Note: the PDK is modified. The flow below ran on ASAP7 with modified .lib files, in which the cells' delays, pin capacitances and power were randomly rescaled. The results are therefore not those of the original ASAP7. The other PDK files (.lef, .gds, wire RC) are unchanged.

[src/rtl/dino_pkg.sv]
// Shared definitions for the Dino jump datapath and the sprite renderer.
package dino_pkg;

    typedef enum logic [1:0] {
        GROUND,
        RISE,
        HANG,
        FALL
    } jump_state_t;

    localparam int DINO_OFFSET_W    = 6;
    localparam int DINO_MAX_HEIGHT  = 24;
    localparam int DINO_V0          = 6;
    localparam int DINO_GRAVITY     = 1;
    localparam int DINO_HANG_FRAMES = 4;

endpackage

[src/rtl/rise_edge_detect.sv]
// Rising-edge detector on a level input with a configurable reset value.
module rise_edge_detect #(
    parameter logic RESET_VAL = 1'b1
) (
    input  logic clk,
    input  logic rst,
    input  logic level,
    output logic rise
);

    logic prev;

    always_ff @(posedge clk) begin
        if (rst) prev <= RESET_VAL;
        else     prev <= level;
    end

    assign rise = level & ~prev;

endmodule

[src/rtl/jump_trajectory.sv]
// Turns a jump request edge into a per-frame rise / hang / fall sprite offset.
module jump_trajectory
    import dino_pkg::*;
#(
    parameter int OFFSET_W    = DINO_OFFSET_W,
    parameter int MAX_HEIGHT  = DINO_MAX_HEIGHT,
    parameter int V0          = DINO_V0,
    parameter int GRAVITY     = DINO_GRAVITY,
    parameter int HANG_FRAMES = DINO_HANG_FRAMES
) (
    input  logic                clk,
    input  logic                rst,
    input  logic                jump_req,
    input  logic                frame_tick,
    output logic [OFFSET_W-1:0] dino_y_offset,
    output logic                airborne,
    output logic                landed
);

    localparam int HC_W = (HANG_FRAMES > 1) ? $clog2(HANG_FRAMES) : 1;

    localparam logic [OFFSET_W-1:0] MAX_W   = OFFSET_W'(MAX_HEIGHT);
    localparam logic [OFFSET_W-1:0] V0_W    = OFFSET_W'(V0);
    localparam logic [OFFSET_W-1:0] G_W     = OFFSET_W'(GRAVITY);
    localparam logic [OFFSET_W:0]   MAX_EXT = (OFFSET_W+1)'(MAX_HEIGHT);
    localparam logic [OFFSET_W:0]   V0_EXT  = (OFFSET_W+1)'(V0);
    localparam logic [OFFSET_W:0]   G_EXT   = (OFFSET_W+1)'(GRAVITY);
    localparam logic [HC_W-1:0]     HC_LAST = HC_W'(HANG_FRAMES - 1);

    jump_state_t         state, state_n;
    logic [OFFSET_W-1:0] offset_n;
    logic [OFFSET_W-1:0] vel, vel_n;
    logic [HC_W-1:0]     hang_cnt, hang_n;
    logic                landed_n;
    logic                start;
    logic [OFFSET_W:0]   sum;
    logic [OFFSET_W:0]   vel_inc;

    // Resets high so a request held through reset is not seen as an edge.
    rise_edge_detect #(
        .RESET_VAL(1'b1)
    ) u_edge (
        .clk  (clk),
        .rst  (rst),
        .level(jump_req),
        .rise (start)
    );

    always_ff @(posedge clk) begin
        if (rst) begin
            state         <= GROUND;
            dino_y_offset <= '0;
            vel           <= '0;
            hang_cnt      <= '0;
            airborne      <= 1'b0;
            landed        <= 1'b0;
        end else begin
            state         <= state_n;
            dino_y_offset <= offset_n;
            vel           <= vel_n;
            hang_cnt      <= hang_n;
            airborne      <= (state_n != GROUND);
            landed        <= landed_n;
        end
    end

    always_comb begin
        state_n  = state;
        offset_n = dino_y_offset;
        vel_n    = vel;
        hang_n   = hang_cnt;
        landed_n = 1'b0;
        // One extra bit so offset+vel cannot wrap before the clamp.
        sum      = {1'b0, dino_y_offset} + {1'b0, vel};
        vel_inc  = {1'b0, vel} + G_EXT;

        unique case (state)
            GROUND: begin
                if (start) begin
                    state_n = RISE;
                    vel_n   = V0_W;
                end
            end
            RISE: begin
                if (frame_tick) begin
                    offset_n = (sum >= MAX_EXT) ? MAX_W
                                                : sum[OFFSET_W-1:0];
                    if (vel <= G_W || sum >= MAX_EXT) begin
                        state_n = HANG;
                        hang_n  = '0;
                    end else begin
                        vel_n = vel - G_W;
                    end
                end
            end
            HANG: begin
                if (frame_tick) begin
                    if (hang_cnt == HC_LAST) begin
                        state_n = FALL;
                        vel_n   = G_W;
                    end else begin
                        hang_n = hang_cnt + 1'b1;
                    end
                end
            end
            FALL: begin
                if (frame_tick) begin
                    if (dino_y_offset <= vel) begin
                        offset_n = '0;
                        state_n  = GROUND;
                        landed_n = 1'b1;
                    end else begin
                        offset_n = dino_y_offset - vel;
                        vel_n    = (vel_inc >= V0_EXT) ? V0_W
                                                       : vel_inc[OFFSET_W-1:0];
                    end
                end
            end
            default: state_n = GROUND;
        endcase
    end

endmodule

[config.mk]
export PLATFORM = asap7
export DESIGN_NAME = jump_trajectory
export DESIGN_NICKNAME = d
export VERILOG_FILES = /design/src/rtl/dino_pkg.sv /design/src/rtl/rise_edge_detect.sv /design/src/rtl/jump_trajectory.sv
export SDC_FILE = /design/constraint.sdc
export NUM_CORES = 1
export LEC_CHECK = 0
export ABC_AREA = 1
export BC_NLDM_LIB_FILES = /design/modified/asap7sc7p5t_AO_RVT_FF_nldm_211120.lib /design/modified/asap7sc7p5t_INVBUF_RVT_FF_nldm_220122.lib /design/modified/asap7sc7p5t_OA_RVT_FF_nldm_211120.lib /design/modified/asap7sc7p5t_SIMPLE_RVT_FF_nldm_211120.lib /design/modified/asap7sc7p5t_SEQ_RVT_FF_nldm_220123.lib
export BUFFER_PORTS_ARGS = -buffer_cell BUFx4_ASAP7_75t_R
export CORE_MARGIN = 1
export CORE_UTILIZATION = 66
export CORNER = BC
export CTS_CLUSTER_DIAMETER = 25
export DETAILED_ROUTE_END_ITERATION = 10
export PLACE_DENSITY = 0.91
export SYNTH_ARGS = -nofsm -noshare
export SYNTH_HDL_FRONTEND = slang
export SYNTH_HIERARCHICAL = 1
export SYNTH_MINIMUM_KEEP_SIZE = 0
export SYNTH_SLANG_ARGS = --single-unit
[constraint.sdc]
# times in ps, capacitances in fF
create_clock -name clk -period 800 [get_ports clk]
set_input_delay 0 -clock clk [delete_from_list [all_inputs] [get_ports clk]]
set_output_delay 0 -clock clk [all_outputs]
set_load 2 [all_outputs]
[asap7_excerpts/config.mk]
# From asap7/config.mk (excerpt)
# The design's config.mk overrides what is set with ?=.
export DONT_USE_CELLS          = *x1p*_ASAP7* *xp*_ASAP7*
export DONT_USE_CELLS          += SDF* ICG*
export IO_PLACER_H             ?= M4
export IO_PLACER_V             ?= M5
export MIN_ROUTING_LAYER       ?= M2
export MIN_CLK_ROUTING_LAYER   ?= M4
export MAX_ROUTING_LAYER       ?= M7
[asap7_excerpts/tech.lef]
# From asap7/lef/asap7_tech_1x_201209.lef (excerpt)
LAYER M1
  TYPE ROUTING ;
  DIRECTION VERTICAL ;
  PITCH 0.036 ;
  WIDTH 0.018 ;
END M1
LAYER M2
  TYPE ROUTING ;
  DIRECTION HORIZONTAL ;
  WIDTH 0.018 ;
  PITCH 0.045 0.036 ;
END M2
LAYER M3
  TYPE ROUTING ;
  DIRECTION VERTICAL ;
  PITCH 0.036 ;
  WIDTH 0.018 ;
END M3
LAYER M4
  TYPE ROUTING ;
  DIRECTION HORIZONTAL ;
  PITCH 0.048 ;
  WIDTH 0.024 ;
END M4
LAYER M5
  TYPE ROUTING ;
  DIRECTION VERTICAL ;
  PITCH 0.048 ;
  WIDTH 0.024 ;
END M5
LAYER M6
  TYPE ROUTING ;
  DIRECTION HORIZONTAL ;
  PITCH 0.064 ;
  WIDTH 0.032 ;
END M6
LAYER M7
  TYPE ROUTING ;
  DIRECTION VERTICAL ;
  PITCH 0.064 ;
  WIDTH 0.032 ;
  TYPE ROUTING ;
  DIRECTION VERTICAL ;
END M7
# From asap7/lef/asap7sc7p5t_28_R_1x_220121a.lef (excerpt)
SITE asap7sc7p5t
  CLASS CORE ;
  SIZE 0.054 BY 0.270 ;
END asap7sc7p5t
[asap7_excerpts/setRC.tcl]
# From asap7/setRC.tcl (excerpt)
# Resistance in kohm and capacitance in fF, per um of wire. Final timing uses extracted values instead.
set_layer_rc -layer M2 -resistance 4.62311E-02 -capacitance 1.84542E-01
set_layer_rc -layer M3 -resistance 3.63251E-02 -capacitance 1.53955E-01
set_layer_rc -layer M4 -resistance 2.03083E-02 -capacitance 1.89434E-01
set_layer_rc -layer M5 -resistance 1.93005E-02 -capacitance 1.71593E-01
set_layer_rc -layer M6 -resistance 1.18619E-02 -capacitance 1.76146E-01
set_layer_rc -layer M7 -resistance 1.25311E-02 -capacitance 1.47030E-01
set_wire_rc -signal -resistance 3.23151E-02 -capacitance 1.73323E-01
set_wire_rc -clock -resistance 5.13971E-02 -capacitance 1.44549E-01
[asap7_excerpts/modified/cells.lib]
/* modified .lib: these are not the original PDK's values */
/* Excerpt of the modified library that the flow read. Cells: for some kinds of gate, the type with
   the most total area after synthesis of the first run. Some cells of the worst setup path after
   synthesis of the first run are included. Some of that path's arcs have their delay table, with
   only the index points near the path's slews and loads. Of an arc's conditions, only those that
   set its delay on the path are kept. The other tables are samples, cut to their first index
   points. Units and nominal conditions, the same in each file, are given once. Everything else is
   left out. */
/* /design/modified/asap7sc7p5t_AO_RVT_FF_nldm_211120.lib (modified) */
library (asap7sc7p5t_AO_RVT_FF_nldm_211120) {
  delay_model : table_lookup;
  capacitive_load_unit (1,ff);
  leakage_power_unit : "1pW";
  time_unit : "1ps";
  voltage_unit : "1V";
  nom_voltage : 0.77;
  lu_table_template (delay_template_7x7_x1) {
    variable_1 : input_net_transition;
    variable_2 : total_output_net_capacitance;
  }
  power_lut_template (power_template_7x7_x1) {
    variable_1 : input_transition_time;
    variable_2 : total_output_net_capacitance;
  }
  cell (AO221x2_ASAP7_75t_R) {
    area : 0.16038;
    pin (Y) {
      direction : output;
      function : "(A1 * A2) + (B1 * B2) + (C)";
      max_capacitance : 92.16;
      timing () {
        related_pin : "C";
        timing_sense : positive_unate;
        timing_type : combinational;
        when : "(A1 * !A2 * B1 * !B2)";
        cell_fall (delay_template_7x7_x1) {
          index_1 ("10, 20");
          index_2 ("2.88, 5.76, 11.52");
          values ( \
            "21.6724, 25.1359, 30.9311", \
            "23.3203, 26.786, 32.5831" \
          );
        }
      }
    }
    pin (A1) {
      direction : input;
      capacitance : 0.691606;
      rise_capacitance : 0.682037;
      fall_capacitance : 0.691606;
    }
    pin (A2) {
      direction : input;
      capacitance : 0.646046;
      rise_capacitance : 0.64328;
      fall_capacitance : 0.646046;
    }
    pin (B1) {
      direction : input;
      capacitance : 0.75323;
      rise_capacitance : 0.753114;
      fall_capacitance : 0.75323;
    }
    pin (B2) {
      direction : input;
      capacitance : 0.709013;
      rise_capacitance : 0.709013;
      fall_capacitance : 0.702822;
    }
    pin (C) {
      direction : input;
      capacitance : 0.704877;
      rise_capacitance : 0.695247;
      fall_capacitance : 0.704877;
    }
  }
  cell (AOI21x1_ASAP7_75t_R) {
    area : 0.11664;
    leakage_power () {
      value : 42.0122;
    }
    pin (Y) {
      direction : output;
      function : "(!A1 * !B) + (!A2 * !B)";
      max_capacitance : 23.04;
      internal_power () {
        related_pin : "B";
        when : "(!A1 * !A2)";
        rise_power (power_template_7x7_x1) {
          index_1 ("5, 10");
          index_2 ("0.36, 0.72, 1.44");
          values ( \
            "0.380016, 0.385611, 0.391426", \
            "0.373621, 0.376725, 0.3822" \
          );
        }
      }
    }
    pin (A1) {
      direction : input;
      capacitance : 1.63652;
      rise_capacitance : 1.61473;
      fall_capacitance : 1.63652;
    }
    pin (A2) {
      direction : input;
      capacitance : 1.4385;
      rise_capacitance : 1.43727;
      fall_capacitance : 1.4385;
    }
    pin (B) {
      direction : input;
      capacitance : 1.63894;
      rise_capacitance : 1.63894;
      fall_capacitance : 1.63565;
    }
  }
}
/* /design/modified/asap7sc7p5t_INVBUF_RVT_FF_nldm_220122.lib (modified) */
library (asap7sc7p5t_INVBUF_RVT_FF_nldm_211120) {
  lu_table_template (delay_template_7x7_x1) {
    variable_1 : input_net_transition;
    variable_2 : total_output_net_capacitance;
  }
  cell (BUFx4f_ASAP7_75t_R) {
    area : 0.11664;
    pin (Y) {
      direction : output;
      function : "A";
      max_capacitance : 184.32;
      timing () {
        related_pin : "A";
        timing_sense : positive_unate;
        timing_type : combinational;
        cell_rise (delay_template_7x7_x1) {
          index_1 ("10, 20, 40");
          index_2 ("2.88, 5.76, 11.52, 23.04");
          values ( \
            "19.0098, 22.1543, 27.7911, 38.4986", \
            "22.6235, 25.7766, 31.3886, 42.0582", \
            "27.4523, 30.7084, 36.445, 47.1531" \
          );
        }
      }
    }
    pin (A) {
      direction : input;
      capacitance : 1.07905;
      rise_capacitance : 1.07905;
      fall_capacitance : 1.0785;
    }
  }
  cell (BUFx6f_ASAP7_75t_R) {
    area : 0.1458;
    leakage_power () {
      value : 271.367;
    }
    pin (Y) {
      direction : output;
      function : "A";
      max_capacitance : 184.32;
    }
    pin (A) {
      direction : input;
      capacitance : 1.31983;
      rise_capacitance : 1.31983;
      fall_capacitance : 1.31632;
    }
  }
  cell (INVx1_ASAP7_75t_R) {
    area : 0.04374;
    leakage_power () {
      value : 30.0069;
    }
    pin (Y) {
      direction : output;
      function : "!A";
      max_capacitance : 46.08;
      timing () {
        related_pin : "A";
        timing_sense : negative_unate;
        timing_type : combinational;
        cell_fall (delay_template_7x7_x1) {
          index_1 ("20, 40");
          index_2 ("0.72, 1.44, 2.88, 5.76, 11.52");
          values ( \
            "7.9623, 10.8714, 15.364, 22.7366, 36.8459", \
            "10.0056, 13.9279, 20.0029, 29.1574, 43.7704" \
          );
        }
      }
    }
    pin (A) {
      direction : input;
      capacitance : 0.840971;
      rise_capacitance : 0.840924;
      fall_capacitance : 0.840971;
    }
  }
}
/* /design/modified/asap7sc7p5t_OA_RVT_FF_nldm_211120.lib (modified) */
library (asap7sc7p5t_OA_RVT_FF_nldm_211120) {
  lu_table_template (delay_template_7x7_x1) {
    variable_1 : input_net_transition;
    variable_2 : total_output_net_capacitance;
  }
  power_lut_template (power_template_7x7_x1) {
    variable_1 : input_transition_time;
    variable_2 : total_output_net_capacitance;
  }
  cell (OA21x2_ASAP7_75t_R) {
    area : 0.10206;
    leakage_power () {
      value : 67.484;
    }
    pin (Y) {
      direction : output;
      function : "(A1 * B) + (A2 * B)";
      max_capacitance : 92.16;
      timing () {
        related_pin : "A1";
        timing_sense : positive_unate;
        timing_type : combinational;
        cell_rise (delay_template_7x7_x1) {
          index_1 ("5, 10, 20");
          index_2 ("1.44, 2.88");
          values ( \
            "12.6241, 14.6666", \
            "13.8037, 15.8467", \
            "16.0653, 18.0873" \
          );
        }
      }
      internal_power () {
        related_pin : "B";
        when : "(!A1 * A2)";
        rise_power (power_template_7x7_x1) {
          index_1 ("5, 10, 20");
          index_2 ("1.44, 2.88, 5.76");
          values ( \
            "0.373659, 0.390951, 0.41022", \
            "0.363505, 0.37965, 0.399944", \
            "0.355321, 0.366874, 0.37399" \
          );
        }
      }
    }
    pin (A1) {
      direction : input;
      capacitance : 0.636908;
      rise_capacitance : 0.628424;
      fall_capacitance : 0.636908;
    }
    pin (A2) {
      direction : input;
      capacitance : 0.667945;
      rise_capacitance : 0.667945;
      fall_capacitance : 0.667874;
    }
    pin (B) {
      direction : input;
      capacitance : 0.655411;
      rise_capacitance : 0.655411;
      fall_capacitance : 0.64813;
    }
  }
}
/* /design/modified/asap7sc7p5t_SIMPLE_RVT_FF_nldm_211120.lib (modified) */
library (asap7sc7p5t_SIMPLE_RVT_FF_nldm_250407) {
  lu_table_template (delay_template_7x7) {
    variable_1 : input_net_transition;
    variable_2 : total_output_net_capacitance;
  }
  cell (AND2x2_ASAP7_75t_R) {
    area : 0.08748;
    cell_leakage_power : 93.2173;
    leakage_power () {
      value : 93.2173;
    }
    pin (Y) {
      direction : output;
      function : "(A * B)";
      max_capacitance : 92.16;
    }
    pin (A) {
      direction : input;
      capacitance : 0.548561;
      rise_capacitance : 0.548561;
      fall_capacitance : 0.537609;
    }
    pin (B) {
      direction : input;
      capacitance : 0.559701;
      rise_capacitance : 0.558855;
      fall_capacitance : 0.559701;
    }
  }
  cell (AND4x1_ASAP7_75t_R) {
    area : 0.10206;
    pin (Y) {
      direction : output;
      function : "(A * B * C * D)";
      max_capacitance : 46.08;
      timing () {
        related_pin : "C";
        timing_sense : positive_unate;
        timing_type : combinational;
        cell_rise (delay_template_7x7) {
          index_1 ("5, 10, 20, 40");
          index_2 ("0.72, 1.44, 2.88");
          values ( \
            "16.9824, 19.291, 23.1658", \
            "17.5838, 19.8944, 23.7612", \
            "18.7331, 21.0378, 24.9017", \
            "20.492, 22.8706, 26.8209" \
          );
        }
      }
    }
    pin (A) {
      direction : input;
      capacitance : 0.637862;
      rise_capacitance : 0.636696;
      fall_capacitance : 0.637862;
    }
    pin (B) {
      direction : input;
      capacitance : 0.595443;
      rise_capacitance : 0.595443;
      fall_capacitance : 0.585217;
    }
    pin (C) {
      direction : input;
      capacitance : 0.593748;
      rise_capacitance : 0.593748;
      fall_capacitance : 0.582613;
    }
    pin (D) {
      direction : input;
      capacitance : 0.611154;
      rise_capacitance : 0.611154;
      fall_capacitance : 0.599313;
    }
  }
  cell (FAx1_ASAP7_75t_R) {
    area : 0.20412;
    cell_leakage_power : 90.1666;
    leakage_power () {
      value : 90.1666;
    }
    pin (CON) {
      direction : output;
      function : "(!A * !B) + (!A * !CI) + (!B * !CI)";
      max_capacitance : 46.08;
      timing () {
        related_pin : "B";
        timing_sense : negative_unate;
        timing_type : combinational;
        when : "(!A * CI)";
        cell_rise (delay_template_7x7) {
          index_1 ("10, 20, 40, 80");
          index_2 ("0.72, 1.44");
          values ( \
            "12.3992, 15.3575", \
            "14.6413, 17.5991", \
            "18.617, 22.1122", \
            "24.0875, 28.5924" \
          );
        }
      }
    }
    pin (SN) {
      direction : output;
      function : "(A * B * !CI) + (A * !B * CI) + (!A * B * CI) + (!A * !B * !CI)";
      max_capacitance : 46.08;
    }
    pin (A) {
      direction : input;
      capacitance : 2.08415;
      rise_capacitance : 2.08415;
      fall_capacitance : 2.08223;
    }
    pin (B) {
      direction : input;
      capacitance : 2.28682;
      rise_capacitance : 2.28348;
      fall_capacitance : 2.28682;
    }
    pin (CI) {
      direction : input;
      capacitance : 1.68432;
      rise_capacitance : 1.68202;
      fall_capacitance : 1.68432;
    }
  }
  cell (NAND2x1_ASAP7_75t_R) {
    area : 0.08748;
    cell_leakage_power : 64.9903;
    leakage_power () {
      value : 64.9903;
    }
    pin (Y) {
      direction : output;
      function : "(!A) + (!B)";
      max_capacitance : 46.08;
      timing () {
        related_pin : "A";
        timing_sense : negative_unate;
        timing_type : combinational;
        cell_rise (delay_template_7x7) {
          index_1 ("5, 10");
          index_2 ("0.72, 1.44");
          values ( \
            "10.0039, 12.5868", \
            "12.1182, 14.7166" \
          );
        }
      }
    }
    pin (A) {
      direction : input;
      capacitance : 0.960292;
      rise_capacitance : 0.960292;
      fall_capacitance : 0.930326;
    }
    pin (B) {
      direction : input;
      capacitance : 0.961689;
      rise_capacitance : 0.960257;
      fall_capacitance : 0.961689;
    }
  }
  cell (NOR2x1_ASAP7_75t_R) {
    area : 0.08748;
    cell_leakage_power : 40.8269;
    leakage_power () {
      value : 40.8269;
    }
    pin (Y) {
      direction : output;
      function : "(!A * !B)";
      max_capacitance : 46.08;
      timing () {
        related_pin : "A";
        timing_sense : negative_unate;
        timing_type : combinational;
        cell_rise (delay_template_7x7) {
          index_1 ("5, 10, 20");
          index_2 ("0.72, 1.44, 2.88");
          values ( \
            "6.93307, 8.86336, 12.6387", \
            "8.1784, 10.1703, 13.9646", \
            "9.78279, 12.1577, 16.3737" \
          );
        }
      }
    }
    pin (A) {
      direction : input;
      capacitance : 1.37269;
      rise_capacitance : 1.32647;
      fall_capacitance : 1.37269;
    }
    pin (B) {
      direction : input;
      capacitance : 1.39128;
      rise_capacitance : 1.39128;
      fall_capacitance : 1.38881;
    }
  }
  cell (OR2x4_ASAP7_75t_R) {
    area : 0.11664;
    cell_leakage_power : 106.238;
    leakage_power () {
      value : 106.238;
    }
    pin (Y) {
      direction : output;
      function : "(A) + (B)";
      max_capacitance : 184.32;
      timing () {
        related_pin : "A";
        timing_sense : positive_unate;
        timing_type : combinational;
        cell_rise (delay_template_7x7) {
          index_1 ("5, 10");
          index_2 ("2.88, 5.76, 11.52");
          values ( \
            "23.8762, 27.2102, 32.8403", \
            "25.8392, 29.1765, 34.7987" \
          );
        }
      }
    }
    pin (A) {
      direction : input;
      capacitance : 0.70481;
      rise_capacitance : 0.689764;
      fall_capacitance : 0.70481;
    }
    pin (B) {
      direction : input;
      capacitance : 0.703465;
      rise_capacitance : 0.703465;
      fall_capacitance : 0.702758;
    }
  }
  cell (XOR2x2_ASAP7_75t_R) {
    area : 0.16038;
    cell_leakage_power : 74.1284;
    leakage_power () {
      value : 74.1284;
    }
    pin (Y) {
      direction : output;
      function : "(A * !B) + (!A * B)";
      max_capacitance : 92.16;
      timing () {
        related_pin : "A";
        timing_sense : non_unate;
        timing_type : combinational;
        cell_rise (delay_template_7x7) {
          index_1 ("5, 10, 20");
          index_2 ("1.44, 2.88, 5.76");
          values ( \
            "23.4709, 26.0977, 30.5693", \
            "24.9618, 27.5928, 32.0635", \
            "27.5547, 30.1879, 34.6614" \
          );
        }
      }
    }
    pin (A) {
      direction : input;
      capacitance : 0.995826;
      rise_capacitance : 0.918719;
      fall_capacitance : 0.995826;
    }
    pin (B) {
      direction : input;
      capacitance : 1.08174;
      rise_capacitance : 1.08174;
      fall_capacitance : 1.0752;
    }
  }
}
/* /design/modified/asap7sc7p5t_SEQ_RVT_FF_nldm_220123.lib (modified) */
library (asap7sc7p5t_SEQ_RVT_FF_nldm_220123) {
  lu_table_template (delay_template_7x7) {
    variable_1 : input_net_transition;
    variable_2 : total_output_net_capacitance;
  }
  power_lut_template (passive_power_template_7x1) {
    variable_1 : input_transition_time;
  }
  cell (DFFHQNx1_ASAP7_75t_R) {
    area : 0.2916;
    leakage_power () {
      value : 75.349;
    }
    pin (QN) {
      direction : output;
      function : "IQN";
      max_capacitance : 46.08;
      timing () {
        related_pin : "CLK";
        timing_sense : non_unate;
        timing_type : rising_edge;
        cell_rise (delay_template_7x7) {
          index_1 ("5, 10");
          index_2 ("0.72, 1.44");
          values ( \
            "35.4426, 38.9405", \
            "37.0942, 40.5503" \
          );
        }
      }
    }
    pin (CLK) {
      direction : input;
      capacitance : 0.689053;
      rise_capacitance : 0.683033;
      fall_capacitance : 0.689053;
      internal_power () {
        when : "(!D * !QN)";
        fall_power (passive_power_template_7x1) {
          index_1 ("5, 10, 20");
          values ( \
            "1.35039, 1.33949, 1.32978" \
          );
        }
      }
    }
    pin (D) {
      direction : input;
      capacitance : 0.820182;
      rise_capacitance : 0.820182;
      fall_capacitance : 0.817418;
    }
    ff (IQN,IQNN) {
      clocked_on : "CLK";
      next_state : "!D";
    }
  }
}
# results with the modified .lib
After elaboration in Yosys (flattened, before gate mapping)
Index checks and enable logic that the tools add are counted.
{"block": "op_classes", "n_addsub": 5, "n_lt_le_gt_ge": 4, "n_eq_ne": 13, "mux": 28, "n_bitwise": 4, "n_reduce_logical": 9}
{"op": "two-way mux 6 bit", "count": 12}
{"op": "one-hot mux 6 bit (4 select lines)", "count": 1}
{"op": "two-way mux 2 bit", "count": 11}
{"op": "!= test 2 bit, second input constant", "count": 9}
{"op": "one-hot mux 6 bit (2 select lines)", "count": 1}
{"op": "one-hot mux 2 bit (4 select lines)", "count": 1}
{"op": "adder 6 x 1 -> 7 bit, second input constant", "count": 1}
{"op": "adder 6 x 6 -> 7 bit", "count": 1}
{"op": "greater-or-equal comparator 7 x 3 -> 1 bit, second input constant", "count": 1}
{"op": "greater-or-equal comparator 7 x 5 -> 1 bit, second input constant", "count": 1}
{"op": "AND reduction 7 bit", "count": 1}
{"op": "== test 2 bit, second input constant", "count": 3}
{"op": "<= comparator 6 x 1 -> 1 bit, second input constant", "count": 1}
{"op": "<= comparator 6 bit", "count": 1}
{"op": "nonzero test 2 bit", "count": 3}
{"op": "subtractor 6 x 1 -> 6 bit, second input constant", "count": 1}
{"op": "subtractor 6 bit", "count": 1}
{"op": "AND reduction 5 bit", "count": 1}
{"op": "one-hot mux 2 bit (2 select lines)", "count": 1}
{"op": "inverter 1 bit", "count": 3}
{"op": "AND reduction 3 bit", "count": 1}
{"op": "OR reduction 3 bit", "count": 1}
{"op": "adder 2 x 1 -> 2 bit, second input constant", "count": 1}
{"op": "== test 2 x 1 -> 1 bit, second input constant", "count": 1}
{"op": "other kinds (4)", "count": 4}
{"block": "totals", "ff_bits": 19, "in_bits": 4, "output_inout_bits": 8, "elab_cells": 70}

Depth between registers and ports, before layout
Gate-level depths: netlist of the first run.
{"block": "logic_depth", "depth_word": 7, "mapped_depth": 13, "ltp_nobuf": 13}

Modules after synthesis
Netlist of the first run, hierarchy kept.
{"mod": "jump_trajectory", "n_inst": 1, "cells_per_inst": 224, "area_each_um2": 25.938, "seq_area_each_um2": 5.249}
{"mod": "rise_edge_detect", "n_inst": 1, "cells_per_inst": 4, "area_each_um2": 0.525, "seq_area_each_um2": 0.292}

Worst setup path after synthesis of the first run
No wires, ideal clock.
{"block": "synth_path", "path_type": "register -> register", "startpoint": "register vel[1]", "endpoint": "register vel[0]", "setup_ps": 15.7, "arrival_ps": 262.9, "t_required_ps": 784.3, "setup_slack_ps": 521.4, "stages_incl_launch_ff": 14, "path_buffers": 2, "synth_period_minus_slack_ps": 278.6, "path_cell_list": "DFFHQNx1 BUFx4f INVx1 FAx1 INVx1 FAx1 INVx1 FAx1 AOI21x1 AO221x2 AOI21x1 BUFx12f AND4x1 OA21x2"}
{"block": "synth_via", "elab_chain_len": 6, "elab_cells_between_ends": 14, "classes_between": "2 x add/sub; 4 x order compare; 2 x eq/ne; 4 x mux; 2 x reduce/logical"}
{"element": "start: declaration", "line_no": "jump_trajectory.sv:32", "source": "logic [OFFSET_W-1:0] vel, vel_n;"}
{"element": "start signal: assignment", "line_no": "jump_trajectory.sv:60", "source": "vel <= vel_n;"}
{"element": "adder 6 x 1 -> 7 bit", "line_no": "jump_trajectory.sv:75", "source": "vel_inc = {1'b0, vel} + G_EXT;"}
{"element": "greater-or-equal comparator 7 x 3 -> 1 bit", "line_no": "jump_trajectory.sv:114", "source": "vel_n = (vel_inc >= V0_EXT) ? V0_W"}
{"element": "two-way mux 6 bit", "line_no": "jump_trajectory.sv:114"}
{"element": "two-way mux 6 bit", "line_no": "jump_trajectory.sv:108", "source": "if (dino_y_offset <= vel) begin"}
{"element": "two-way mux 6 bit", "line_no": "jump_trajectory.sv:107", "source": "if (frame_tick) begin"}
{"element": "one-hot mux 6 bit (4 select lines)", "line_no": "jump_trajectory.sv:77", "source": "unique case (state)"}
Several ways; a longest one is shown, not always the timed one. The select of a mux whose other input is x is not followed.
A chain may end at the register's enable or synchronous reset.

Worst setup path after layout of the first run
{"block": "layout_path", "startpoint": "register vel[1]", "endpoint": "register airborne"}
{"block": "layout_via", "elab_chain_len": 7, "elab_cells_between_ends": 11, "classes_between": "1 x add/sub; 3 x order compare; 5 x mux; 2 x reduce/logical"}
{"element": "adder 6 x 6 -> 7 bit", "line_no": "jump_trajectory.sv:74", "source": "sum = {1'b0, dino_y_offset} + {1'b0, vel};"}
{"element": "greater-or-equal comparator 7 x 5 -> 1 bit", "line_no": "jump_trajectory.sv:88", "source": "if (vel <= G_W || sum >= MAX_EXT) begin"}
{"element": "logical OR 1 bit", "line_no": "jump_trajectory.sv:88"}
{"element": "two-way mux 2 bit", "line_no": "jump_trajectory.sv:88"}
{"element": "two-way mux 2 bit", "line_no": "jump_trajectory.sv:85", "source": "if (frame_tick) begin"}
{"element": "one-hot mux 2 bit (4 select lines) *", "line_no": "jump_trajectory.sv:77"}
{"element": "nonzero test 2 bit *", "line_no": "jump_trajectory.sv:62", "source": "airborne <= (state_n != GROUND);"}
{"element": "end signal: assignment", "line_no": "jump_trajectory.sv:62"}
{"element": "end: declaration", "line_no": "jump_trajectory.sv:16", "source": "output logic airborne,"}
Mark *: on every way between the ends. The rest lies on a longest branch, timed or not.

Cells and area after synthesis of the first run, for the excerpt's cell types
{"cell": "DFFHQNx1", "count": 19, "total_area_um2": 5.540}
{"cell": "OA21x2", "count": 25, "total_area_um2": 2.552}
{"cell": "AOI21x1", "count": 20, "total_area_um2": 2.333}
{"cell": "NOR2x1", "count": 20, "total_area_um2": 1.750}
{"cell": "INVx1", "count": 35, "total_area_um2": 1.531}
{"cell": "AND2x2", "count": 16, "total_area_um2": 1.400}
{"cell": "FAx1", "count": 5, "total_area_um2": 1.021}
{"cell": "XOR2x2", "count": 6, "total_area_um2": 0.962}
{"cell": "NAND2x1", "count": 7, "total_area_um2": 0.612}
{"cell": "BUFx6f", "count": 4, "total_area_um2": 0.583}
{"cell": "AND4x1", "count": 4, "total_area_um2": 0.408}
{"cell": "BUFx4f", "count": 2, "total_area_um2": 0.233}
{"cell": "AO221x2", "count": 1, "total_area_um2": 0.160}
{"cell": "OR2x4", "count": 1, "total_area_um2": 0.117}
{"cell": "other types (20)", "count": 63, "total_area_um2": 7.261}
{"cell": "total", "count": 228, "total_area_um2": 26.463}

Worst setup path after synthesis of the first run, arc by arc
No wires, ideal clock.
{"block": "synth_path_start", "path_type": "register -> register", "launch_clock_arrival_ps": 0.0}
{"cell": "DFFHQNx1", "pins": "CLK->QN", "edges": "rise->rise", "in_slew_ps": 0.0, "fanout": 1, "load_fF": 1.08, "cell_delay_ps": 35.6, "out_arrival_ps": 35.6}
{"cell": "BUFx4f", "pins": "A->Y", "edges": "rise->rise", "in_slew_ps": 15.7, "fanout": 10, "load_fF": 10.43, "cell_delay_ps": 28.8, "out_arrival_ps": 64.3}
{"cell": "INVx1", "pins": "A->Y", "edges": "rise->fall", "in_slew_ps": 25.7, "fanout": 2, "load_fF": 4.57, "cell_delay_ps": 21.3, "out_arrival_ps": 85.7}
{"cell": "FAx1", "pins": "B->CON", "edges": "fall->rise", "in_slew_ps": 28.9, "fanout": 1, "load_fF": 0.84, "cell_delay_ps": 17.0, "out_arrival_ps": 102.6}
{"cell": "INVx1", "pins": "A->Y", "edges": "rise->fall", "in_slew_ps": 23.9, "fanout": 1, "load_fF": 1.68, "cell_delay_ps": 12.3, "out_arrival_ps": 114.9}
{"cell": "FAx1", "pins": "CI->CON", "edges": "fall->rise", "in_slew_ps": 14.9, "fanout": 1, "load_fF": 0.84, "cell_delay_ps": 13.0, "out_arrival_ps": 127.9}
{"cell": "INVx1", "pins": "A->Y", "edges": "rise->fall", "in_slew_ps": 23.9, "fanout": 1, "load_fF": 1.68, "cell_delay_ps": 12.3, "out_arrival_ps": 140.2}
{"cell": "FAx1", "pins": "CI->CON", "edges": "fall->rise", "in_slew_ps": 14.9, "fanout": 2, "load_fF": 3.30, "cell_delay_ps": 22.9, "out_arrival_ps": 163.1}
{"cell": "AOI21x1", "pins": "A1->Y", "edges": "rise->fall", "in_slew_ps": 42.7, "fanout": 1, "load_fF": 0.70, "cell_delay_ps": 8.9, "out_arrival_ps": 171.9}
{"cell": "AO221x2", "pins": "C->Y", "edges": "fall->fall", "in_slew_ps": 10.8, "fanout": 4, "load_fF": 4.17, "cell_delay_ps": 23.4, "out_arrival_ps": 195.3}
{"cell": "AOI21x1", "pins": "A2->Y", "edges": "fall->rise", "in_slew_ps": 12.6, "fanout": 3, "load_fF": 3.76, "cell_delay_ps": 12.6, "out_arrival_ps": 207.8}
{"cell": "BUFx12f", "pins": "A->Y", "edges": "rise->rise", "in_slew_ps": 21.4, "fanout": 10, "load_fF": 12.06, "cell_delay_ps": 24.7, "out_arrival_ps": 232.6}
{"cell": "AND4x1", "pins": "C->Y", "edges": "rise->rise", "in_slew_ps": 15.1, "fanout": 1, "load_fF": 0.63, "cell_delay_ps": 17.9, "out_arrival_ps": 250.4}
{"cell": "OA21x2", "pins": "A1->Y", "edges": "rise->rise", "in_slew_ps": 8.0, "fanout": 1, "load_fF": 0.82, "cell_delay_ps": 12.5, "out_arrival_ps": 262.9}
{"block": "synth_capture", "arrival_ps": 262.9, "t_required_ps": 784.3, "setup_slack_ps": 521.4}

# results with the modified .lib
==> results of run 1 <==
stage by stage:
step	instances	instance area (um2)	hold slack [ps]
floorplan	228	26.5	1.49
global placement	274	27.5	24.2
detailed placement	274	27.5	24.5
CTS	286	28.4	2.22
global route	286	28.4	1.20
finish	286	28.4	0.669
cells by family after synthesis:
group | Yosys count
AOI/OAI and AO/OA | 85
and+or+nand+nor | 60
buffers and inverters | 48
DFF | 19
xor gates and xnor gates | 10
adders and majority gates | 6
worst max-delay path: stages (launching register included):
cell	delay, ps
DFFHQNx1	80
INVx1	34
FAx1	21
INVx1	13
FAx1	13
INVx1	13
FAx1	25
AOI21x1	10
AO221x2	24
NOR2x1	23
AO21x1	15
AOI21x1	8
OAI22x1	9
BUFx2	22
registers in the layout, summed over array words and instances, names as in the netlist:
signal,count
landed,1
hang_cnt,2
airborne,1
u_edge/prev,1
state,2
vel,6
dino_y_offset,6
report_power, final:
part	switching, mW	internal [mW]
Combinational	0.0387	0.0494
Clock	0.0161	0.00711
Sequential	0.00713	0.0753
final cells by class:
| type | instances | area (um2) |
|---|---|---|
| clock buffers | 3 | 0.219 |
| clock inverters | 1 | 0.0729 |
| fillers | 197 | 10.5 |
| inverters | 37 | 1.65 |
| multi-input cells | 161 | 17.9 |
| flip-flops and latches | 19 | 5.54 |
| well taps | 46 | 1.34 |
| repair buffers | 19 | 1.71 |
metal layers:
metal | global-route usage (%) | part of all wire, % | vias up | wire (um)
M7 | 0 | 0 | - | 0
M6 | 0 | 0 | 0 | 0
M5 | 1.52 | 1.5 | 0 | 7
M4 | 2.54 | 7.5 | 14 | 36
M3 | 21.1 | 54 | 99 | 259
M2 | 18.6 | 36 | 1075 | 174
M1 | - | - | 774 | -
cells in the mapped netlist:
cell / instances / area, um2
INVx1: 35 / 1.53
OA21x2: 25 / 2.55
AOI21x1: 20 / 2.33
NOR2x1: 20 / 1.75
DFFHQNx1: 19 / 5.54
AO21x1: 18 / 1.57
AND2x2: 16 / 1.40
OAI21x1: 10 / 1.17
NAND2x1: 7 / 0.612
AND3x1: 6 / 0.525
XOR2x2: 6 / 0.962
FAx1: 5 / 1.02
AND4x1: 4 / 0.408
BUFx6f: 4 / 0.583
XNOR2x2: 4 / 0.642
AND4x2: 3 / 0.350
BUFx2: 3 / 0.219
AO211x2: 2 / 0.467
AO32x1: 2 / 0.233
BUFx4f: 2 / 0.233
INVx2: 2 / 0.117
OA211x2: 2 / 0.233
OAI22x1: 2 / 0.292
AND2x6: 1 / 0.175
AND5x1: 1 / 0.117
AO221x2: 1 / 0.160
AO22x1: 1 / 0.131
AO31x2: 1 / 0.233
AOI22x1: 1 / 0.146
BUFx12f: 1 / 0.262
BUFx3: 1 / 0.0875
MAJx2: 1 / 0.131
NOR3x1: 1 / 0.160
OR2x4: 1 / 0.117
worst min-delay path by stage:
stage          slack, ps          end     start  cells past startpoint
6_report             0.7  u_edge/prev  jump_req                      5
5_1_grt                1  u_edge/prev  jump_req                      5
4_1_cts                2  u_edge/prev  jump_req                      5
3_5_place_dp          25  hang_cnt[1]       rst                      2
3_3_place_gp          24  hang_cnt[1]       rst                      2
2_1_floorplan          1  u_edge/prev       rst                      2
repair_timing:
| action | 4_1_cts | 5_1_grt |
|---|---|---|
| gates resized for setup | 0 | 0 |
| hold buffers | 8 | 0 |
| endpoints found under the hold margin | 13 | 0 |
==> impl_results.md, run 1 <==
- Worst slew pin tran: 87.6 ps
- Cell leakage power: 13.1 nW
- CTS tree: done
- Adder-cell share of the synthesized area: 4.35%
- DRC: 0
- Slew headroom: 72.6%
- Clk pin slew, worst setup/hold paths: 49 ps
- Total die area: 69.4 um2
- Die Y: approximately 8.3 um
- Max-slew violations: 0
- Hold Violations, Final: 0
- CP Class: flop to flop
- Clk_skew: between 6 and 7 ps
- NumNets Final: between 200 and 300
- Routed Antenna Nets: 0
- Syn Std Cell Area: 26.5 um2
- Worst Hold Class: primary input to flop
- Post-Route Setup TNS: 0 ps
- Maximum capacitance violations: 0
- Placement Rows: 23
- DR vias/cell: 6.86
- Net count after synthesis: ~240
- CP endpoint: airborne
- Syn Area/Cell: 0.116 um2
- VDD IR-drop max: ~0.0020 V
- Vias post-DR: 1962
- Clk root buf: BUFx2
- Share of cells above drive strength 1: about 37%
- Ys Warns: 33
- Fin crit share: 40.0%
- CTS max path bufs: 2
- Post-CTS setup buffer count: 0
- Unrepaired setup endpoints after global routing: no
- Post-layout min period: 320 ps
- RePlAce Congestion: 0.514
- Ant diodes: 0
- Setup WS pre-CTS: between 400 and 500 ps
- CP required: approximately 850 ps
- Most frequent cells in the layout: INVx1, OA21x2, NOR2x1, AOI21x1, DFFHQNx1
- Total design power: approximately 190 uW
- Worst setup margin: between 400 and 500 ps
- Post-synthesis sequential area ratio: 20.9%
- CP Launch Point: vel[1]
- Cell variety after synth: 34
- Setup-failing EPs final: 0
- Status: completed
- DR iter-0 viols: 21
- First-pass GRT wire length: 804 um
- Core Area: 38.9 um2
- Cells after Synth: between 200 and 250
- Startpoint Class: flop
- Largest net degree at the start of global routing: 14
- Vias in the first global route: 1835
- Final core utilization: 73.1%
- Initial core utilization: about two thirds
- DR WL/cell: 1.67 um
- Post-DP HPWL: approximately 370 um
- H-tree depth: 1
- Setup crit end kind: flop
- Reg-to-reg setup timing slack: 480 ps
- Port Buf Inserts: 11
- All-Layer GR Usage: between 9 and 10%
- Chip Width: 8.33 um
- GRT overflow: 0
- CTS sink cnt: 19
- Drt first pass iters: 3
- Post-synthesis compound-gate area fraction: 36.0%
- Main combinational cell family by area after synthesis: compound AO/OA/AOI/OAI gates
- Simple-Gate Fraction of Synth Area: between 20% and 30%
- Xor and xnor area share after synthesis: 6.06%
- CP Max Fanout: 10
- Synth-to-layout area growth: 7.38%
- Most common cell after layout, fill and taps aside: INVx1
- Critical Path AT: 367 ps
- R2r worst-path depth: 13
- Worst R2R Start: vel[1]
- Worst-Skew Late Latency: between 50 and 60 ps
- Pwr Density: between 6000 and 7000 nW/um2
- Final wirelength: about 480 um
- Fmax: between 3 and 4 GHz
- CTS buffer count: 3
- #FFs+latches synth: 19
- # IOs: 12
- Reg-to-reg endpoint: airborne
Note: power is estimated with default switching activity, not from simulation.
==> inputs of run 2 (changes only) <==
--- a/config.mk
+++ b/config.mk
@@ -9,11 +9,11 @@
 export BC_NLDM_LIB_FILES = /design/modified/asap7sc7p5t_AO_RVT_FF_nldm_211120.lib /design/modified/asap7sc7p5t_INVBUF_RVT_FF_nldm_220122.lib /design/modified/asap7sc7p5t_OA_RVT_FF_nldm_211120.lib /design/modified/asap7sc7p5t_SIMPLE_RVT_FF_nldm_211120.lib /design/modified/asap7sc7p5t_SEQ_RVT_FF_nldm_220123.lib
 export BUFFER_PORTS_ARGS = -buffer_cell BUFx4_ASAP7_75t_R
 export CORE_MARGIN = 1
-export CORE_UTILIZATION = 66
+export CORE_UTILIZATION = 61
 export CORNER = BC
 export CTS_CLUSTER_DIAMETER = 25
 export DETAILED_ROUTE_END_ITERATION = 10
-export PLACE_DENSITY = 0.91
+export PLACE_DENSITY = 0.86
 export SYNTH_ARGS = -nofsm -noshare
 export SYNTH_HDL_FRONTEND = slang
 export SYNTH_HIERARCHICAL = 1
==> constraint.sdc (replaced) <==
# times in ps, capacitances in fF
create_clock -name clk -period 307 [get_ports clk]
set_input_delay 0 -clock clk [delete_from_list [all_inputs] [get_ports clk]]
set_output_delay 0 -clock clk [all_outputs]
set_load 2 [all_outputs]
# results with the modified .lib
==> run 2 against run 1 <==
Net effect: sequential share of layout area is 0.29 points lower; die area is 6.2% higher; clock-buffer cell count unchanged; worst hold slack improved by 1.8 ps; sequential power increased to 2.5 times the previous value; critical path type unchanged.
==> impl_results.md, run 2 (synthesis gave the netlist of run 1 again) <==
- WP buf/inv: 3 (was 4)
- NumNets Final: 254 (was 250)
- Clock power share: 11.5% (was 12.0%)
- CTS max path bufs: 2 (unchanged)
- CP Class: flop to flop (unchanged)
- Vias in the first global route: 1848 (was 1835)
- Largest net degree at the start of global routing: 14 (unchanged)
- Fin crit share: 94.1% (was 40.0%)
- Logic pwr share: 47.5% (was 45.5%)
- Critical Path, Cell by Cell: BUFx3 -> NOR2x1 -> FAx1 -> INVx1 -> AND2x2 -> OAI21x1 -> XOR2x2 -> AOI21x1 -> AO21x1 -> OA21x2 -> OAI22x1 -> BUFx2 (was INVx1 -> FAx1 -> INVx1 -> FAx1 -> INVx1 -> FAx1 -> AOI21x1 -> AO221x2 -> NOR2x1 -> AO21x1 -> AOI21x1 -> OAI22x1 -> BUFx2)
- DR WL/cell: 1.72 um (was 1.67 um)
- All-Layer GR Usage: 8.67% (was 9.12%)
- Total die area: 73.7 um2 (was 69.4 um2)
- RePlAce Congestion: 0.517 (was 0.514)
- Ant diodes: 0 (unchanged)
- Internal power: 346 uW (was 132 uW)
- Initial core utilization: 62.5% (was 68.0%)
- Drt first pass iters: 2 (was 3)
- Seq pwr share: 41.0% (was 42.5%)
- Core Area: 42.3 um2 (was 38.9 um2)
- Share of cells above drive strength 1: 37.7% (was 36.7%)
- Critical Path AT: 332 ps (was 367 ps)
- Post-CTS sizing: 0 (unchanged)
- Fmax: 3.46 GHz (was 3.13 GHz)
- Placement Rows: 24 (was 23)
- CTS sink cnt: 19 (unchanged)
- Synth-to-layout area growth: 8.98% (was 7.38%)
- # IOs: 12 (unchanged)
- Hold Crit Start: jump_req (unchanged)
- Setup WS pre-CTS: 25.6 ps (was 487 ps)
- Worst setup margin: 18.0 ps (was 480 ps)
- Worst R2R Start: vel[0] (was vel[1])
- Biggest regs: dino_y_offset x6, vel x6 (unchanged)
- DRC: 0 (unchanged)
- Setup crit end kind: flop (unchanged)
- CTS buffer count: 3 (unchanged)
- CP peak stage delay: 53 ps (was 80 ps)
- Unrepaired setup endpoints after global routing: no (unchanged)
- CP required: 350 ps (was 848 ps)
- Port Buf Inserts: 11 (unchanged)
- Worst-Skew Late Latency: 53 ps (was 55 ps)
- Die Y: 8.59 um (was 8.33 um)
- Switching share of power: 31.8% (was 32.0%)
- Routed Antenna Nets: 0 (unchanged)
- Most frequent cells in the layout: INVx1, OA21x2, NOR2x1, AOI21x1, DFFHQNx1 (unchanged)
- Fillers: 212 (was 197)
- DR iter-0 viols: 29 (was 21)
- Finished Layout Cells: 292 (was 286)
- Cells after DPL: 281 (was 274)
- Post-Route Setup TNS: 0 ps (unchanged)
- Hold Violations, Final: 0 (unchanged)
- CP Launch Point: vel[0] (was vel[1])
- Worst Hold Class: primary input to flop (unchanged)
- VDD IR-drop max: 0.00354 V (was 0.00205 V)
- Worst slew pin tran: 78.5 ps (was 87.6 ps)
- Clk root buf: BUFx2 (unchanged)
- Startpoint Class: flop (unchanged)
- Chip Width: 8.59 um (was 8.33 um)
- Pwr Density: 17600 nW/um2 (was 6820 nW/um2)
- DR vias/cell: 6.82 (was 6.86)
- CTS tree: done (unchanged)
- GRT overflow: 0 (unchanged)
- Most common cell after layout, fill and taps aside: INVx1 (unchanged)
- Post-DP HPWL: 386 um (was 369 um)
- Status: completed (unchanged)
- Cell leakage power: 13.7 nW (was 13.1 nW)
- Psw: 161 uW (was 61.9 uW)
- Clk_skew: 5.32 ps (was 6.22 ps)
- CP Max Fanout: 9 (was 10)
- Setup-failing EPs final: 0 (unchanged)
- Post-layout min period: 289 ps (was 320 ps)
- H-tree depth: 1 (unchanged)
- CP max stage cell: DFFHQNx1 (unchanged)
- First-pass GRT wire length: 836 um (was 804 um)
- Max-slew violations: 0 (unchanged)
- Clk pin slew, worst setup/hold paths: 45 ps (was 49 ps)
- Crit path max-delay family: buffers and inverters (unchanged)
- Maximum capacitance violations: 0 (unchanged)
- Slew headroom: 75.5% (was 72.6%)
- Final wirelength: 501 um (was 477 um)
- Post-CTS setup buffer count: 0 (unchanged)
- Vias post-DR: 1992 (was 1962)
-- run 2: worst paths after layout --
path,to,slack [ps],cells after the start
worst max-delay path,airborne,18,12
worst min-delay path,u_edge/prev,2,5
worst min register to register,hang_cnt[0],52,2
worst max register to register,airborne,18,12
-- run 2: area by class of cell --
cell class                 count  area (um2)  area share [%]
clock buffer                   3       0.219           0.758
clock inverter                 1      0.0729           0.253
inverter                      37        1.65            5.71
multi-input combinational    161        17.9            62.0
sequential                    19        5.54            19.2
tap                           48        1.40            4.85
timing repair buffer          23        2.07            7.18
-- run 2: power by group through the flow --
stage	Combinational (mW)	Sequential, mW	Clock, mW
final	0.241	0.208	0.0582
after global placement	0.235	0.214	0
after global routing	0.247	0.208	0.0615
after CTS	0.240	0.208	0.0591
after detailed placement	0.236	0.214	0
after floorplan	0.230	0.209	0
-- run 2: timing repair --
item | 4_1_cts | 5_1_grt
hold buffers | 7 | 0
endpoints found under the hold margin | 12 | 0
endpoints found under the setup margin | 0 | 0
-- run 2: metal layers --
layer	vias up	GRT usage (%)	wire, um
M6	0	0	0
M2	1070	18.8	185
M7	-	0	0
M1	782	-	-
M5	2	1.61	7
M4	9	2.14	51
M3	129	18.9	255
-- run 2: per-stage QoR --
step | total power [mW] | util [%] | hold slack, ps | cell area [um2]
after floorplan | 0.439 | - | 1.49 | 26.5
after global placement | 0.449 | 66.2 | 24.2 | 28.0
after detailed placement | 0.449 | 66.2 | 24.4 | 28.0
after CTS | 0.506 | 68.1 | 2.72 | 28.8
after global routing | 0.517 | 68.1 | 1.20 | 28.8
final | 0.507 | 68.1 | 2.43 | 28.8
-- run 2: worst reg2reg max path, stage by stage (launching register included) --
cell	delay, ps
DFFHQNx1	53
BUFx3	37
NOR2x1	16
FAx1	21
INVx1	13
AND2x2	16
OAI21x1	15
XOR2x2	34
AOI21x1	14
AO21x1	17
OA21x2	17
OAI22x1	7
BUFx2	20
==> inputs of run 3 (changes only) <==
--- a/config.mk
+++ b/config.mk
@@ -11,9 +11,10 @@
 export CORE_MARGIN = 1
 export CORE_UTILIZATION = 61
 export CORNER = BC
+export CTS_BUF_LIST = BUFx8_ASAP7_75t_R BUFx16f_ASAP7_75t_R
 export CTS_CLUSTER_DIAMETER = 25
 export DETAILED_ROUTE_END_ITERATION = 10
-export PLACE_DENSITY = 0.86
+export PLACE_DENSITY = 0.82
 export SYNTH_ARGS = -nofsm -noshare
 export SYNTH_HDL_FRONTEND = slang
 export SYNTH_HIERARCHICAL = 1
# results with the modified .lib
==> run 3 against run 2 <==
Net effect: combinational power about the same; wire length decreased by 2.4%; die area unchanged; via count increased by 1.1%; sequential share of layout area decreased by 0.32 points; non-clock buffer count increased by 3; maximum frequency increased by 4.8%; flip-flop and latch count unchanged; sequential power about the same; cell area increased by 1.7%; clock-buffer cell count unchanged.
==> impl_results.md, run 3 (synthesis gave the netlist of run 1 again) <==
- Fmax: 3.62 GHz (was 3.46 GHz)
- Final core utilization: 69.3% (was 68.1%)
- Largest net degree at the start of global routing: 14 (unchanged)
- Drt first pass iters: 2 (unchanged)
- CP Launch Point: vel[0] (unchanged)
- Worst slew pin tran: 84.9 ps (was 78.5 ps)
- Cell leakage power: 14.2 nW (was 13.7 nW)
- Clk root buf: BUFx8 (was BUFx2)
- Reg-to-reg setup timing slack: 31 ps (was 18 ps)
- Clk_skew: 2.33 ps (was 5.32 ps)
- CTS tree: done (unchanged)
- Most common cell after layout, fill and taps aside: INVx1 (unchanged)
- Port Buf Inserts: 11 (unchanged)
- First-pass GRT wire length: 839 um (was 836 um)
- CP Max Fanout: 9 (unchanged)
- Hold Path Stages: 5 (unchanged)
- Setup-failing EPs final: 0 (unchanged)
- Maximum capacitance violations: 0 (unchanged)
- Status: completed (unchanged)
- Post-Route Setup TNS: 0 ps (unchanged)
- Ant diodes: 0 (unchanged)
- Vias post-DR: 2013 (was 1992)
- All-Layer GR Usage: 8.63% (was 8.67%)
- Cells after DPL: 281 (unchanged)
- CTS buffer count: 3 (unchanged)
- Die Y: 8.59 um (unchanged)
- # IOs: 12 (unchanged)
- Vias in the first global route: 1850 (was 1848)
- Pwr Density: 18400 nW/um2 (was 17600 nW/um2)
- Core Area: 42.3 um2 (unchanged)
- Unrepaired setup endpoints after global routing: no (unchanged)
- Post-layout min period: 276 ps (was 289 ps)
- Worst R2R Start: vel[0] (unchanged)
- RePlAce Congestion: 0.518 (was 0.517)
- Post-DP HPWL: 380 um (was 386 um)
- Fin crit share: 89.9% (was 94.1%)
- Setup WS pre-CTS: 41.6 ps (was 25.6 ps)
- Startpoint Class: flop (unchanged)
- GRT overflow: 0 (unchanged)
- Hold Violations, Final: 0 (unchanged)
- CP Class: flop to flop (unchanged)
- Biggest regs: dino_y_offset x6, vel x6 (unchanged)
- Most frequent cells in the layout: INVx1, OA21x2, NOR2x1, AOI21x1, DFFHQNx1 (unchanged)
- Slew headroom: 73.5% (was 75.5%)
- DRC: 0 (unchanged)
- Finished Layout Cells: 295 (was 292)
- Clk pin slew, worst setup/hold paths: 18 ps (was 45 ps)
- Final wirelength: 489 um (was 501 um)
- DR vias/cell: 6.82 (about the same)
- Worst-Skew Late Latency: 49 ps (was 53 ps)
- Hold Crit Start: frame_tick (was jump_req)
- R2r worst-path depth: 13 (was 12)
- Hold path endpoint: hang_cnt[0] (was u_edge/prev)
- CP required: 349 ps (was 350 ps)
- Worst setup margin: 31.1 ps (was 18.0 ps)
- Initial core utilization: 62.5% (unchanged)
- Reg-to-reg endpoint: hang_cnt[1] (was airborne)
- VDD IR-drop max: 0.00395 V (was 0.00354 V)
- H-tree depth: 1 (unchanged)
- Total die area: 73.7 um2 (unchanged)
- Routed Antenna Nets: 0 (unchanged)
- Share of cells above drive strength 1: 38.1% (was 37.7%)
- Placement Rows: 24 (unchanged)
- Post-CTS sizing: 0 (unchanged)
- Worst Hold Class: primary input to flop (unchanged)
- CTS sink cnt: 19 (unchanged)
- Max-slew violations: 0 (unchanged)
- CTS max path bufs: 2 (unchanged)
- Critical Path AT: 318 ps (was 332 ps)
- Synth-to-layout area growth: 10.9% (was 8.98%)
- NumNets Final: 257 (was 254)
- Chip Width: 8.59 um (unchanged)
- DR WL/cell: 1.66 um (was 1.72 um)
- Setup crit end kind: flop (unchanged)
- DR iter-0 viols: 51 (was 29)
==> run 3: report_power, final <==
part	leakage, nW	switching (mW)	internal (mW)
clock network	0.490	0.0387	0.0533
registers	1.55	0.0110	0.195
logic	12.2	0.110	0.132
total	14.2	0.160	0.381
==> run 3: how the worst max path moves through the flow <==
| stage | to | slack, ps | cells after the start |
|---|---|---|---|
| final | hang_cnt[1] | 31 | 13 |
| after global routing | hang_cnt[1] | 23 | 13 |
| after CTS | airborne | 35 | 12 |
| after detailed placement | vel[3] | 42 | 12 |
| after global placement | vel[3] | 46 | 12 |
| after floorplan | vel[0] | 28 | 13 |
==> run 3: metal layers <==
layer	track usage, %	vias to the layer above	wire length, um
M5	1.67	0	8
M7	0	-	0
M2	19.3	1106	196
M4	1.59	9	38
M3	18.7	109	246
M6	0	0	0
M1	-	789	-
==> run 3: layout make-up <==
class / count / area (um2)
multi-input combinational: 161 / 17.9
fill: 235 / 13.0
sequential: 19 / 5.54
timing repair buffer: 26 / 2.29
inverter: 37 / 1.65
tap: 48 / 1.40
clock buffer: 3 / 0.525
clock inverter: 1 / 0.0437
==> run 3: what timing repair did <==
| item | CTS | global route |
|---|---|---|
| setup buffers | 0 | 0 |
| hold endpoints to repair | 7 | 0 |
| hold buffers | 10 | 0 |
==> run 3: stage by stage <==
stage                     power, mW  cell area [um2]  hold WS [ps]
after floorplan               0.439             26.5          1.49
after global placement        0.449             28.0          24.3
after CTS                     0.540             29.3          4.52
after global routing          0.551             29.3          5.79
after detailed placement      0.450             28.0          24.7
final                         0.541             29.3          5.58
==> run 3: worst max-delay path: stages, from the launching register on <==
cell and delay (ps):
DFFHQNx1 46, BUFx3 34, NOR2x1 15, FAx1 21, INVx1 12, AND2x2 15
OAI21x1 15, XOR2x2 30, AOI21x1 15, AOI21x1 8, OAI21x1 13, NAND2x1 14
AOI21x1 7, BUFx2 19
